`config.mk`:
```
export PLATFORM = ihp-sg13g2
export DESIGN_NAME = vertex_project_stream
export DESIGN_NICKNAME = d
export VERILOG_FILES = /design/src/rtl/typhoon_pkg.sv /design/src/rtl/proj_divider.sv /design/src/rtl/vertex_project_stream.sv
export SDC_FILE = /design/constraint.sdc
export NUM_CORES = 2
export LEC_CHECK = 0
export BUFFER_PORTS_ARGS = -buffer_cell sg13g2_buf_1
export CAP_MARGIN = 25
export CORE_MARGIN = 24
export CORE_UTILIZATION = 58
export CTS_CLUSTER_SIZE = 4
export DETAILED_ROUTE_END_ITERATION = 6
export PLACE_DENSITY_LB_ADDON = 0.12
export SLEW_MARGIN = 10
export SYNTH_ARGS = -nofsm -noshare
export SYNTH_HDL_FRONTEND = slang
export SYNTH_SLANG_ARGS = --single-unit
```
`constraint.sdc`:
```
create_clock -name BOARD_CLK -period 36 [get_ports BOARD_CLK]
set_input_delay 3.6 -clock BOARD_CLK [delete_from_list [all_inputs] [get_ports BOARD_CLK]]
set_output_delay 3.6 -clock BOARD_CLK [all_outputs]
set_load 0.01 [all_outputs]
```
`src/rtl/typhoon_pkg.sv`:
```
// Shared types and defaults for the vertex projection stream.
//   world_vert_t  : one world-space vertex {x, y, z}, signed
//   raster_vert_t : one projected vertex {sx, sy, depth}, unsigned
//   bbox_t        : bin bounding box {x_min, x_max, y_min, y_max}
//   state_t       : projector FSM states
// The typedefs describe the default geometry; the top level is parametrised
// and slices its flat ports directly, so these types fit only the default
// widths.
package typhoon_pkg;

  localparam int WC_W_DEF      = 21;
  localparam int XY_W_DEF      = 10;
  localparam int Z_W_DEF       = 16;
  localparam int BIN_SHIFT_DEF = 3;
  localparam int BIN_W_DEF     = XY_W_DEF - BIN_SHIFT_DEF;

  typedef struct packed {
    logic signed [WC_W_DEF-1:0] x;
    logic signed [WC_W_DEF-1:0] y;
    logic signed [WC_W_DEF-1:0] z;
  } world_vert_t;

  typedef struct packed {
    logic [XY_W_DEF-1:0] sx;
    logic [XY_W_DEF-1:0] sy;
    logic [Z_W_DEF-1:0]  depth;
  } raster_vert_t;

  typedef struct packed {
    logic [BIN_W_DEF-1:0] x_min;
    logic [BIN_W_DEF-1:0] x_max;
    logic [BIN_W_DEF-1:0] y_min;
    logic [BIN_W_DEF-1:0] y_max;
  } bbox_t;

  typedef enum logic [2:0] {
    ST_IDLE,
    ST_ISSUE,
    ST_WAIT,
    ST_BBOX,
    ST_OUT
  } state_t;

endpackage

```
`src/rtl/proj_divider.sv`:
```
// Pipelined signed divider, quotient truncated toward zero.
//   clk_i  : clock
//   num_i  : signed numerator
//   den_i  : signed denominator, never zero or negative in use
//   quo_o  : quotient of the operands presented DIV_LAT cycles earlier
// The divide is written as one combinational stage followed by DIV_LAT
// registers so that retiming can spread it across the pipeline. There is no
// handshake or valid tracking here; the caller tags issued operands itself.
module proj_divider #(
  parameter int WC_W    = 21,
  parameter int DIV_LAT = 3
) (
  input  logic                   clk_i,
  input  logic signed [WC_W-1:0] num_i,
  input  logic signed [WC_W-1:0] den_i,
  output logic signed [WC_W-1:0] quo_o
);

  logic signed [WC_W-1:0] pipe_q [DIV_LAT];

  always_ff @(posedge clk_i) begin
    pipe_q[0] <= num_i / den_i;
    for (int i = 1; i < DIV_LAT; i++) begin
      pipe_q[i] <= pipe_q[i-1];
    end
  end

  assign quo_o = pipe_q[DIV_LAT-1];

endmodule

```
`src/rtl/vertex_project_stream.sv`:
```
// Streaming world-to-raster projector, one triangle at a time.
//   BOARD_CLK          : clock, posedge
//   reset              : synchronous, active-high
//   in_valid/in_ready  : world triangle handshake
//   in_vert            : in_vert[k] = vertex k {x, y, z}
//   in_last            : frame-end marker, returned on out_last
//   out_valid/out_ready: raster triangle handshake
//   out_vert           : out_vert[k] = vertex k {sx, sy, depth}
//   out_bbox           : {bin_x_min, bin_x_max, bin_y_min, bin_y_max}
//   out_cull           : triangle had a vertex with z <= 0; fields are zero
//   out_last           : in_last of this triangle
//
//  state | meaning
//  IDLE  | ready for a triangle; capture on in_valid
//  ISSUE | 3 cycles, feed vertex vidx_q to the x/y dividers
//  WAIT  | DIV_LAT cycles, drain the dividers
//  BBOX  | 1 cycle, reduce bins and load the output registers
//  OUT   | present result until out_ready
module vertex_project_stream
  import typhoon_pkg::*;
#(
  parameter int SCREEN_W  = 800,
  parameter int SCREEN_H  = 525,
  parameter int WC_W      = WC_W_DEF,
  parameter int XY_W      = XY_W_DEF,
  parameter int Z_W       = Z_W_DEF,
  parameter int Z_SHIFT   = 5,
  parameter int BIN_SHIFT = 3,
  parameter int DIV_LAT   = 3
) (
  input  logic                                BOARD_CLK,
  input  logic                                reset,
  input  logic                                in_valid,
  output logic                                in_ready,
  input  logic [2:0][3*WC_W-1:0]              in_vert,
  input  logic                                in_last,
  output logic                                out_valid,
  input  logic                                out_ready,
  output logic [2:0][2*XY_W+Z_W-1:0]          out_vert,
  output logic [4*(XY_W-BIN_SHIFT)-1:0]       out_bbox,
  output logic                                out_cull,
  output logic                                out_last
);

  localparam int VERT_W = 3 * WC_W;
  localparam int RV_W   = 2 * XY_W + Z_W;
  localparam int BIN_W  = XY_W - BIN_SHIFT;
  localparam int WT_W   = (DIV_LAT > 1) ? $clog2(DIV_LAT) : 1;
  localparam int ZS_W   = (WC_W > Z_W) ? WC_W : Z_W;

  localparam logic signed [WC_W:0] X_OFF  = (WC_W+1)'(SCREEN_W / 2);
  localparam logic signed [WC_W:0] Y_OFF  = (WC_W+1)'(SCREEN_H / 2);
  localparam logic signed [WC_W:0] XY_MAX = (WC_W+1)'((1 << XY_W) - 1);

  state_t                 state_q, state_d;
  logic [1:0]             vidx_q, vidx_d;
  logic [WT_W-1:0]        wait_q, wait_d;
  logic [2:0][VERT_W-1:0] world_q;
  logic                   last_q;
  logic [DIV_LAT-1:0]     tag_vld_q;
  logic [1:0]             tag_idx_q [DIV_LAT];
  logic [2:0][XY_W-1:0]   sx_q, sy_q;

  logic [2:0][RV_W-1:0]   out_vert_q;
  logic [4*BIN_W-1:0]     out_bbox_q;
  logic                   out_cull_q, out_last_q;

  logic                   any_z_nonpos;
  logic [VERT_W-1:0]      cur_vert;
  logic signed [WC_W-1:0] div_x, div_y, div_z, qx, qy;
  logic [2:0][BIN_W-1:0]  bx, by;
  logic [BIN_W-1:0]       bx_min, bx_max, by_min, by_max;
  logic [2:0][RV_W-1:0]   rv;

  // Offset at WC_W+1 bits so the sum cannot wrap before clamping.
  function automatic logic [XY_W-1:0] sat_xy(input logic signed [WC_W-1:0] q,
                                             input logic signed [WC_W:0]   off);
    logic signed [WC_W:0] s;
    s = signed'({q[WC_W-1], q}) + off;
    if (s[WC_W]) return '0;
    if (s > XY_MAX) return '1;
    return s[XY_W-1:0];
  endfunction

  function automatic logic [Z_W-1:0] depth_of(input logic [WC_W-1:0] z);
    logic [ZS_W-1:0] zs;
    zs = ZS_W'(z) >> Z_SHIFT;
    if (zs > ZS_W'({Z_W{1'b1}})) return '1;
    return zs[Z_W-1:0];
  endfunction

  always_comb begin
    any_z_nonpos = 1'b0;
    for (int i = 0; i < 3; i++) begin
      if (in_vert[i][WC_W-1] || (in_vert[i][WC_W-1:0] == '0)) any_z_nonpos = 1'b1;
    end
  end

  // Idle divider operands are 0/1 so the divider never sees a zero divisor.
  always_comb begin
    case (vidx_q)
      2'd1:    cur_vert = world_q[1];
      2'd2:    cur_vert = world_q[2];
      default: cur_vert = world_q[0];
    endcase
    div_x = '0;
    div_y = '0;
    div_z = WC_W'(1);
    if (state_q == ST_ISSUE) begin
      div_x = cur_vert[VERT_W-1 -: WC_W];
      div_y = cur_vert[2*WC_W-1 -: WC_W];
      div_z = cur_vert[WC_W-1:0];
    end
  end

  proj_divider #(.WC_W(WC_W), .DIV_LAT(DIV_LAT)) u_div_x (
    .clk_i (BOARD_CLK),
    .num_i (div_x),
    .den_i (div_z),
    .quo_o (qx)
  );

  proj_divider #(.WC_W(WC_W), .DIV_LAT(DIV_LAT)) u_div_y (
    .clk_i (BOARD_CLK),
    .num_i (div_y),
    .den_i (div_z),
    .quo_o (qy)
  );

  always_comb begin
    for (int i = 0; i < 3; i++) begin
      bx[i] = BIN_W'(sx_q[i] >> BIN_SHIFT);
      by[i] = BIN_W'(sy_q[i] >> BIN_SHIFT);
      rv[i] = {sx_q[i], sy_q[i], depth_of(world_q[i][WC_W-1:0])};
    end
    bx_min = bx[0];
    bx_max = bx[0];
    by_min = by[0];
    by_max = by[0];
    for (int i = 1; i < 3; i++) begin
      if (bx[i] < bx_min) bx_min = bx[i];
      if (bx[i] > bx_max) bx_max = bx[i];
      if (by[i] < by_min) by_min = by[i];
      if (by[i] > by_max) by_max = by[i];
    end
  end

  always_comb begin
    state_d = state_q;
    vidx_d  = vidx_q;
    wait_d  = wait_q;
    case (state_q)
      ST_IDLE: begin
        vidx_d = '0;
        if (in_valid) state_d = any_z_nonpos ? ST_OUT : ST_ISSUE;
      end
      ST_ISSUE: begin
        vidx_d = vidx_q + 2'd1;
        if (vidx_q == 2'd2) begin
          state_d = ST_WAIT;
          wait_d  = WT_W'(DIV_LAT - 1);
        end
      end
      ST_WAIT: begin
        wait_d = wait_q - 1'b1;
        if (wait_q == '0) state_d = ST_BBOX;
      end
      ST_BBOX: state_d = ST_OUT;
      ST_OUT:  if (out_ready) state_d = ST_IDLE;
      default: state_d = ST_IDLE;
    endcase
  end

  always_ff @(posedge BOARD_CLK) begin
    if (reset) begin
      state_q    <= ST_IDLE;
      vidx_q     <= '0;
      wait_q     <= '0;
      world_q    <= '0;
      last_q     <= 1'b0;
      tag_vld_q  <= '0;
      for (int i = 0; i < DIV_LAT; i++) tag_idx_q[i] <= '0;
      sx_q       <= '0;
      sy_q       <= '0;
      out_vert_q <= '0;
      out_bbox_q <= '0;
      out_cull_q <= 1'b0;
      out_last_q <= 1'b0;
    end else begin
      state_q <= state_d;
      vidx_q  <= vidx_d;
      wait_q  <= wait_d;

      // Tag travels alongside the divider pipeline to say which vertex lands.
      tag_vld_q[0] <= (state_q == ST_ISSUE);
      tag_idx_q[0] <= vidx_q;
      for (int i = 1; i < DIV_LAT; i++) begin
        tag_vld_q[i] <= tag_vld_q[i-1];
        tag_idx_q[i] <= tag_idx_q[i-1];
      end
      if (tag_vld_q[DIV_LAT-1]) begin
        sx_q[tag_idx_q[DIV_LAT-1]] <= sat_xy(qx, X_OFF);
        sy_q[tag_idx_q[DIV_LAT-1]] <= sat_xy(qy, Y_OFF);
      end

      case (state_q)
        ST_IDLE: begin
          if (in_valid) begin
            world_q <= in_vert;
            last_q  <= in_last;
            if (any_z_nonpos) begin
              out_cull_q <= 1'b1;
              out_last_q <= in_last;
            end
          end
        end
        ST_BBOX: begin
          out_vert_q <= rv;
          out_bbox_q <= {bx_min, bx_max, by_min, by_max};
          out_cull_q <= 1'b0;
          out_last_q <= last_q;
        end
        ST_OUT: begin
          if (out_ready) begin
            out_vert_q <= '0;
            out_bbox_q <= '0;
            out_cull_q <= 1'b0;
            out_last_q <= 1'b0;
          end
        end
        default: ;
      endcase
    end
  end

  assign in_ready  = (state_q == ST_IDLE);
  assign out_valid = (state_q == ST_OUT);
  assign out_vert  = out_vert_q;
  assign out_bbox  = out_bbox_q;
  assign out_cull  = out_cull_q;
  assign out_last  = out_last_q;

endmodule

```
=== Word level (Yosys, flattened, before mapping) ===
Memories as Yosys holds them, arrays and structs flattened.
Cells that the tools add are included.

* Flip-flop bits (word level): 398
* Bits in writable memories: 132
* Bits of input ports: 194
* Word-level logic and storage cells: 156
* Memories kept: 3

{| class="wikitable"
|+ Memory list
! memory !! words !! bits a word !! rd ports !! clocked after memory_dff !! write ports !! RTL line !! RTL
|-
| u_div_x.pipe_q || 3 || 21 || 3 || 0 || 3 || proj_divider.sv:19 || <nowiki>logic signed [WC_W-1:0] pipe_q [DIV_LAT];</nowiki>
|-
| u_div_y.pipe_q || 3 || 21 || 3 || 0 || 3 || proj_divider.sv:19 ||
|-
| tag_idx_q || 3 || 2 || 3 || 0 || 3 || vertex_project_stream.sv:61 || <nowiki>logic [1:0] tag_idx_q [DIV_LAT];</nowiki>
|}

* $add $sub $neg: 4
* Divide/modulo/power cells: 2
* $lt $le $gt $ge: 15
* Equal/unequal tests: 11
* Multiplexer cells: 80
* Bitwise operators: 3
* Reduce and logical (&&, ||, !) cells: 18

{| class="wikitable"
|+ Operator list
! cell !! count
|-
| $pmux W108 S2 || 1
|-
| $mux W10 || 13
|-
| $pmux W63 S2 || 1
|-
| $mux W108 || 1
|-
| $mux W16 || 6
|-
| $logic_not A21 Y1 || 3
|-
| $mux W21 || 3
|-
| $bwmux W30 || 2
|-
| $mux W7 || 8
|-
| $pmux W28 S2 || 1
|-
| $gt A16 B16 Y1 const B || 3
|-
| $add A21 B10 Y22 const B || 2
|-
| $gt A22 B11 Y1 const B || 2
|-
| $div A21 B21 Y21 || 2
|-
| $gt A7 B7 Y1 || 4
|-
| $lt A7 B7 Y1 || 4
|-
| $mux W1 || 28
|-
| $mux W28 || 1
|-
| $demux W10 S2 || 1
|-
| $mux W3 || 5
|-
| $pmux W3 S5 || 1
|-
| $mux W2 || 4
|-
| $pmux W2 S2 || 2
|-
| $reduce_and A4 Y1 || 2
|-
| 20 further kinds || 33
|}

=== Depth between registers and ports, before layout ===
* Depth in word-level cells: 12
* Gate-level depth with buffers: 249
* Mapped depth without buffers: 160

=== Cells and area by module ===
A second synthesis with hierarchy kept.

* Cell total of the unflattened synthesis: 10343
* Area total of the unflattened synthesis: 124533.0 um^2

{| class="wikitable"
|+ Modules (own cells, without submodules)
! module !! instances !! cells each !! area an instance (um^2) !! sequential area each (um^2)
|-
| proj_divider || 2 || 3888 || 42573.5 || 3086.3
|-
| vertex_project_stream || 1 || 2567 || 39386.1 || 19791.5
|}

=== Worst setup path after synthesis ===
OpenSTA, ideal clock, no wires.

* Kind: register -> register
* Start: register vidx_q[1]
* End: memory u_div_x.pipe_q[0][18]
* Setup time: 0.127 ns
* Arrival time: 24.043 ns
* Setup slack: 11.830 ns
* Stages on the path, launching flop included: 225
* Cells stage by stage: dfrbpq_1 buf_16 buf_16 buf_8 buf_16 buf_16 buf_16 buf_16 mux2_2 mux2_2 buf_8 nor4_2 nand4_1 buf_4 o21ai_1 buf_4 nand2_1 a221oi_1 (+189 left out) or4_1 nand4_1 xnor2_1 a21oi_1 o21ai_1 a221oi_1 o21ai_1 a22oi_1 a22oi_1 a221oi_1 o21ai_1 a21oi_2 o21ai_1 nand3_1 buf_8 buf_16 o21ai_1 xnor2_1

{| class="wikitable"
|+ RTL lines
! what !! RTL line !! RTL
|-
| start, declared || vertex_project_stream.sv:56 || <nowiki>logic [1:0] vidx_q, vidx_d;</nowiki>
|-
| start signal, assigned || vertex_project_stream.sv:191 || <nowiki>vidx_q <= vidx_d;</nowiki>
|-
| end, declared || proj_divider.sv:19 ||
|}

==> flow_summary_export.csv <==
group,metric,value,unit
route,drc,0,
placement,port_buffers,333,
timing,setup_viol,0,
clock_network,cts_sinks,530,
clock_network,clock_latency,0.43,ns
worst_setup_path,cp_slowest_stage_delay,0.64,ns
clock_network,root_buffer,"buf_16",
timing,fmax,29.6,MHz
floorplanning,dieArea,0.258,mm2
timing,finalMaxSlewViolations,0,
outcome,violations,"fanout limit",
timing,fin_skew,0.0404,ns
timing,rsz0062_at_grt,"no",
yosys,syn_inst,9433,
yosys,ys_seq_area_share,21.2,%
route,ant_nets,0,
yosys,syn-cell-area,0.123,mm2
worst_setup_path,crit_type,"reg2reg",
yosys,synthDistinctLibCells,47,
final_layout,syn_to_final_growth,-0.775,%
job,cap_violations,0,
grt,grt_pass1_vias,63723,
floorplanning,start_util,58.4,%
timing,drv_fanout,1,
timing,slew_headroom,56.5,%
yosys,ys_warn_count,4,
floorplanning,die_h,508,um
worst_setup_path,critPathRequiredTime,36.27,ns
route,drt_iter0_markers,5747,
worst_setup_path,end_kind,"register",
route,via_per_inst,6.98,
final_layout,nNetsFinal,9990,
floorplanning,coreArea,0.210,mm2
clock_network,clk_pin_slew,0.02,ns
outcome,status,"finished with violations",
worst_setup_path,crit_top_cell,"o21ai_1",
route,post_drt_wl_per_cell,33.2,um
final_layout,final.fill_count,12081,
clock_network,cts_tree,"built",
floorplanning,die_w,508,um
grt,grt_usage,15.7,%
final_layout,n_antenna_cell,0,
grt,overflow,0,
placement,gp_congestion,0.611,
timing,hold_viol_final,0,
final_layout,drive_gt1_share,5.95,%
final_layout,utilization,57.9,%
timing,period_minus_slack,33.80,ns
grt,grt_max_degree,17,
placement,dp_hpwl,266,mm
clock_network,cts_max_level,5,
clock_network,cts_buffer_depth,4,
floorplanning,pin_count,334,
timing,period_share,93.9,%
grt,antenna_found_initial,0,
worst_setup_path,r2r_slack,2.20,ns
min_path,hp-class,"reg2reg",
worst_setup_path,critPathMaxFanout,8,
floorplanning,rows,121,
clock_network,cts_made_buffers,182,
worst_setup_path,slowest_stage,"nand2_1",
timing,worstMarginPinSlew,1.09,ns
worst_setup_path,start_kind,"register",
route,vias,68417,
floorplanning,n_tap_cell,0,
yosys,yosys_register_bits,530,
route,drt_first_pass_iters,5,
timing,tns,0,ns
worst_setup_path,critical_path_arrival,34.07,ns
grt,grt_pass1_wl,476,mm
route,finalWirelength,325,mm
yosys,avgSynthCellArea,13.0,um2
-- cell usage after synthesis (all sizes together) --
cell type / count / area, um2
buf: 1437 / 21200
nand2: 1123 / 8330
nor2: 1000 / 7470
a21oi: 908 / 8740
o21ai: 772 / 7000
xnor2: 611 / 8870
dfrbpq: 530 / 26000
a22oi: 279 / 3030
mux2: 275 / 5070
nand3: 266 / 2410
nor3: 262 / 2600
a221oi: 253 / 3670
a21o: 241 / 3090
inv: 227 / 1290
and2: 225 / 2050
nand2b: 166 / 1520
nand4: 141 / 1530
or2: 138 / 1270
nor4: 129 / 1690
xor2: 95 / 1380
and3: 85 / 1080
or3: 69 / 896
nor2b: 55 / 517
or4: 55 / 798
and4: 48 / 697
nand3b: 42 / 533
tiehi: 1 / 7.26
-- cell families (layout without fill, tap and decap cells) --
| group | count (synthesis) | after routing | share of synthesized area (%) |
|---|---|---|---|
| AO/OA/AOI/OAI | 2453 | 2453 | 20.8 |
| XOR/XNOR | 706 | 706 | 8.35 |
| buffers and inverters | 1664 | 1502 | 18.4 |
| flip-flops | 530 | 530 | 21.2 |
| multiplexers | 275 | 275 | 4.13 |
| other | 1 | 530 | 0.00591 |
| AND/OR/NAND/NOR | 3804 | 3804 | 27.2 |
-- stage by stage --
stage,setup WS (ns),instances,instance area (um2),hold WS (ns)
finish,2.20,9800,122000,0.181
global route,0.169,9800,122000,0.151
CTS,1.82,9780,122000,0.171
detailed placement,1.92,9592,113000,0.184
global placement,2.54,9592,113000,0.184
floorplan,11.83,9962,127000,0.184
-- sequential cells by signal (all words and copies together), names as in the netlist --
register	cells
world_q	189
out_vert	108
u_div_x.pipe_q	63
u_div_y.pipe_q	63
out_bbox	28
bx	21
by	21
rv	18
tag_idx_q	6
state_q	3
tag_vld_q	3
vidx_q	2
wait_q	2
last_q	1
out_cull	1
out_last	1
-- per-layer routing --
metal	GRT usage, %	routed length [um]	vias up
Metal5	0.304	2850	-
Metal4	1.95	30900	172
Metal3	25.6	147000	3639
Metal2	35.9	145000	31999
Metal1	-	-	32607
-- final cells by class --
| class | count | area, um2 | area share, % |
|---|---|---|---|
| multi-input combinational | 7238 | 74300 | 61.0 |
| sequential | 530 | 26000 | 21.3 |
| clock buffer | 187 | 8480 | 6.96 |
| timing repair buffer | 1087 | 7940 | 6.52 |
| tie | 530 | 3850 | 3.16 |
| inverter | 227 | 1290 | 1.06 |
| clock inverter | 1 | 7.26 | 0.00596 |
-- worst max-delay path: cells and delay by family, from the launching register on --
kind | cells | cell delay [ns]
compound gates | 75 | 13.33
xor+xnor | 11 | 2.61
mux | 5 | 1.35
flops | 1 | 0.22
simple gates | 62 | 11.32
buf+inv | 24 | 4.79
-- layout by cell type, fill, tap and decap left out, types with 55 or more instances in the layout --
master	count
inv_1	206
a221oi_1	253
nor2_1	941
buf_16	187
o21ai_1	772
dfrbpq_1	530
tiehi	530
a21o_1	224
nand3_1	266
a22oi_1	279
nor2_2	59
nand4_1	141
or4_1	55
and3_1	74
nand2b_1	163
or3_1	58
nor3_1	231
buf_1	1079
a21oi_2	92
nand2_1	1073
mux2_1	232
nor4_1	101
or2_1	128
xnor2_1	611
xor2_1	95
a21oi_1	816
and2_1	219
-- timing repair --
item	4_1_cts	5_1_grt
hold buffers	0	0
gates resized for setup	0	3
endpoints found under the setup margin	0	21
setup buffers	0	20
-- final timing paths --
check,start,end,cells after the start
setup reg to reg,vidx_q[1],u_div_y.pipe_q[0][19],177
hold / removal,u_div_x.pipe_q[0][31],u_div_x.pipe_q[0][52],0
hold reg to reg,u_div_x.pipe_q[0][31],u_div_x.pipe_q[0][52],0
setup / recovery,vidx_q[1],u_div_y.pipe_q[0][19],177
Power is left out: the tool's default activity adds up to more than one toggle a clock period on the data nets, which glitch-free logic cannot reach.
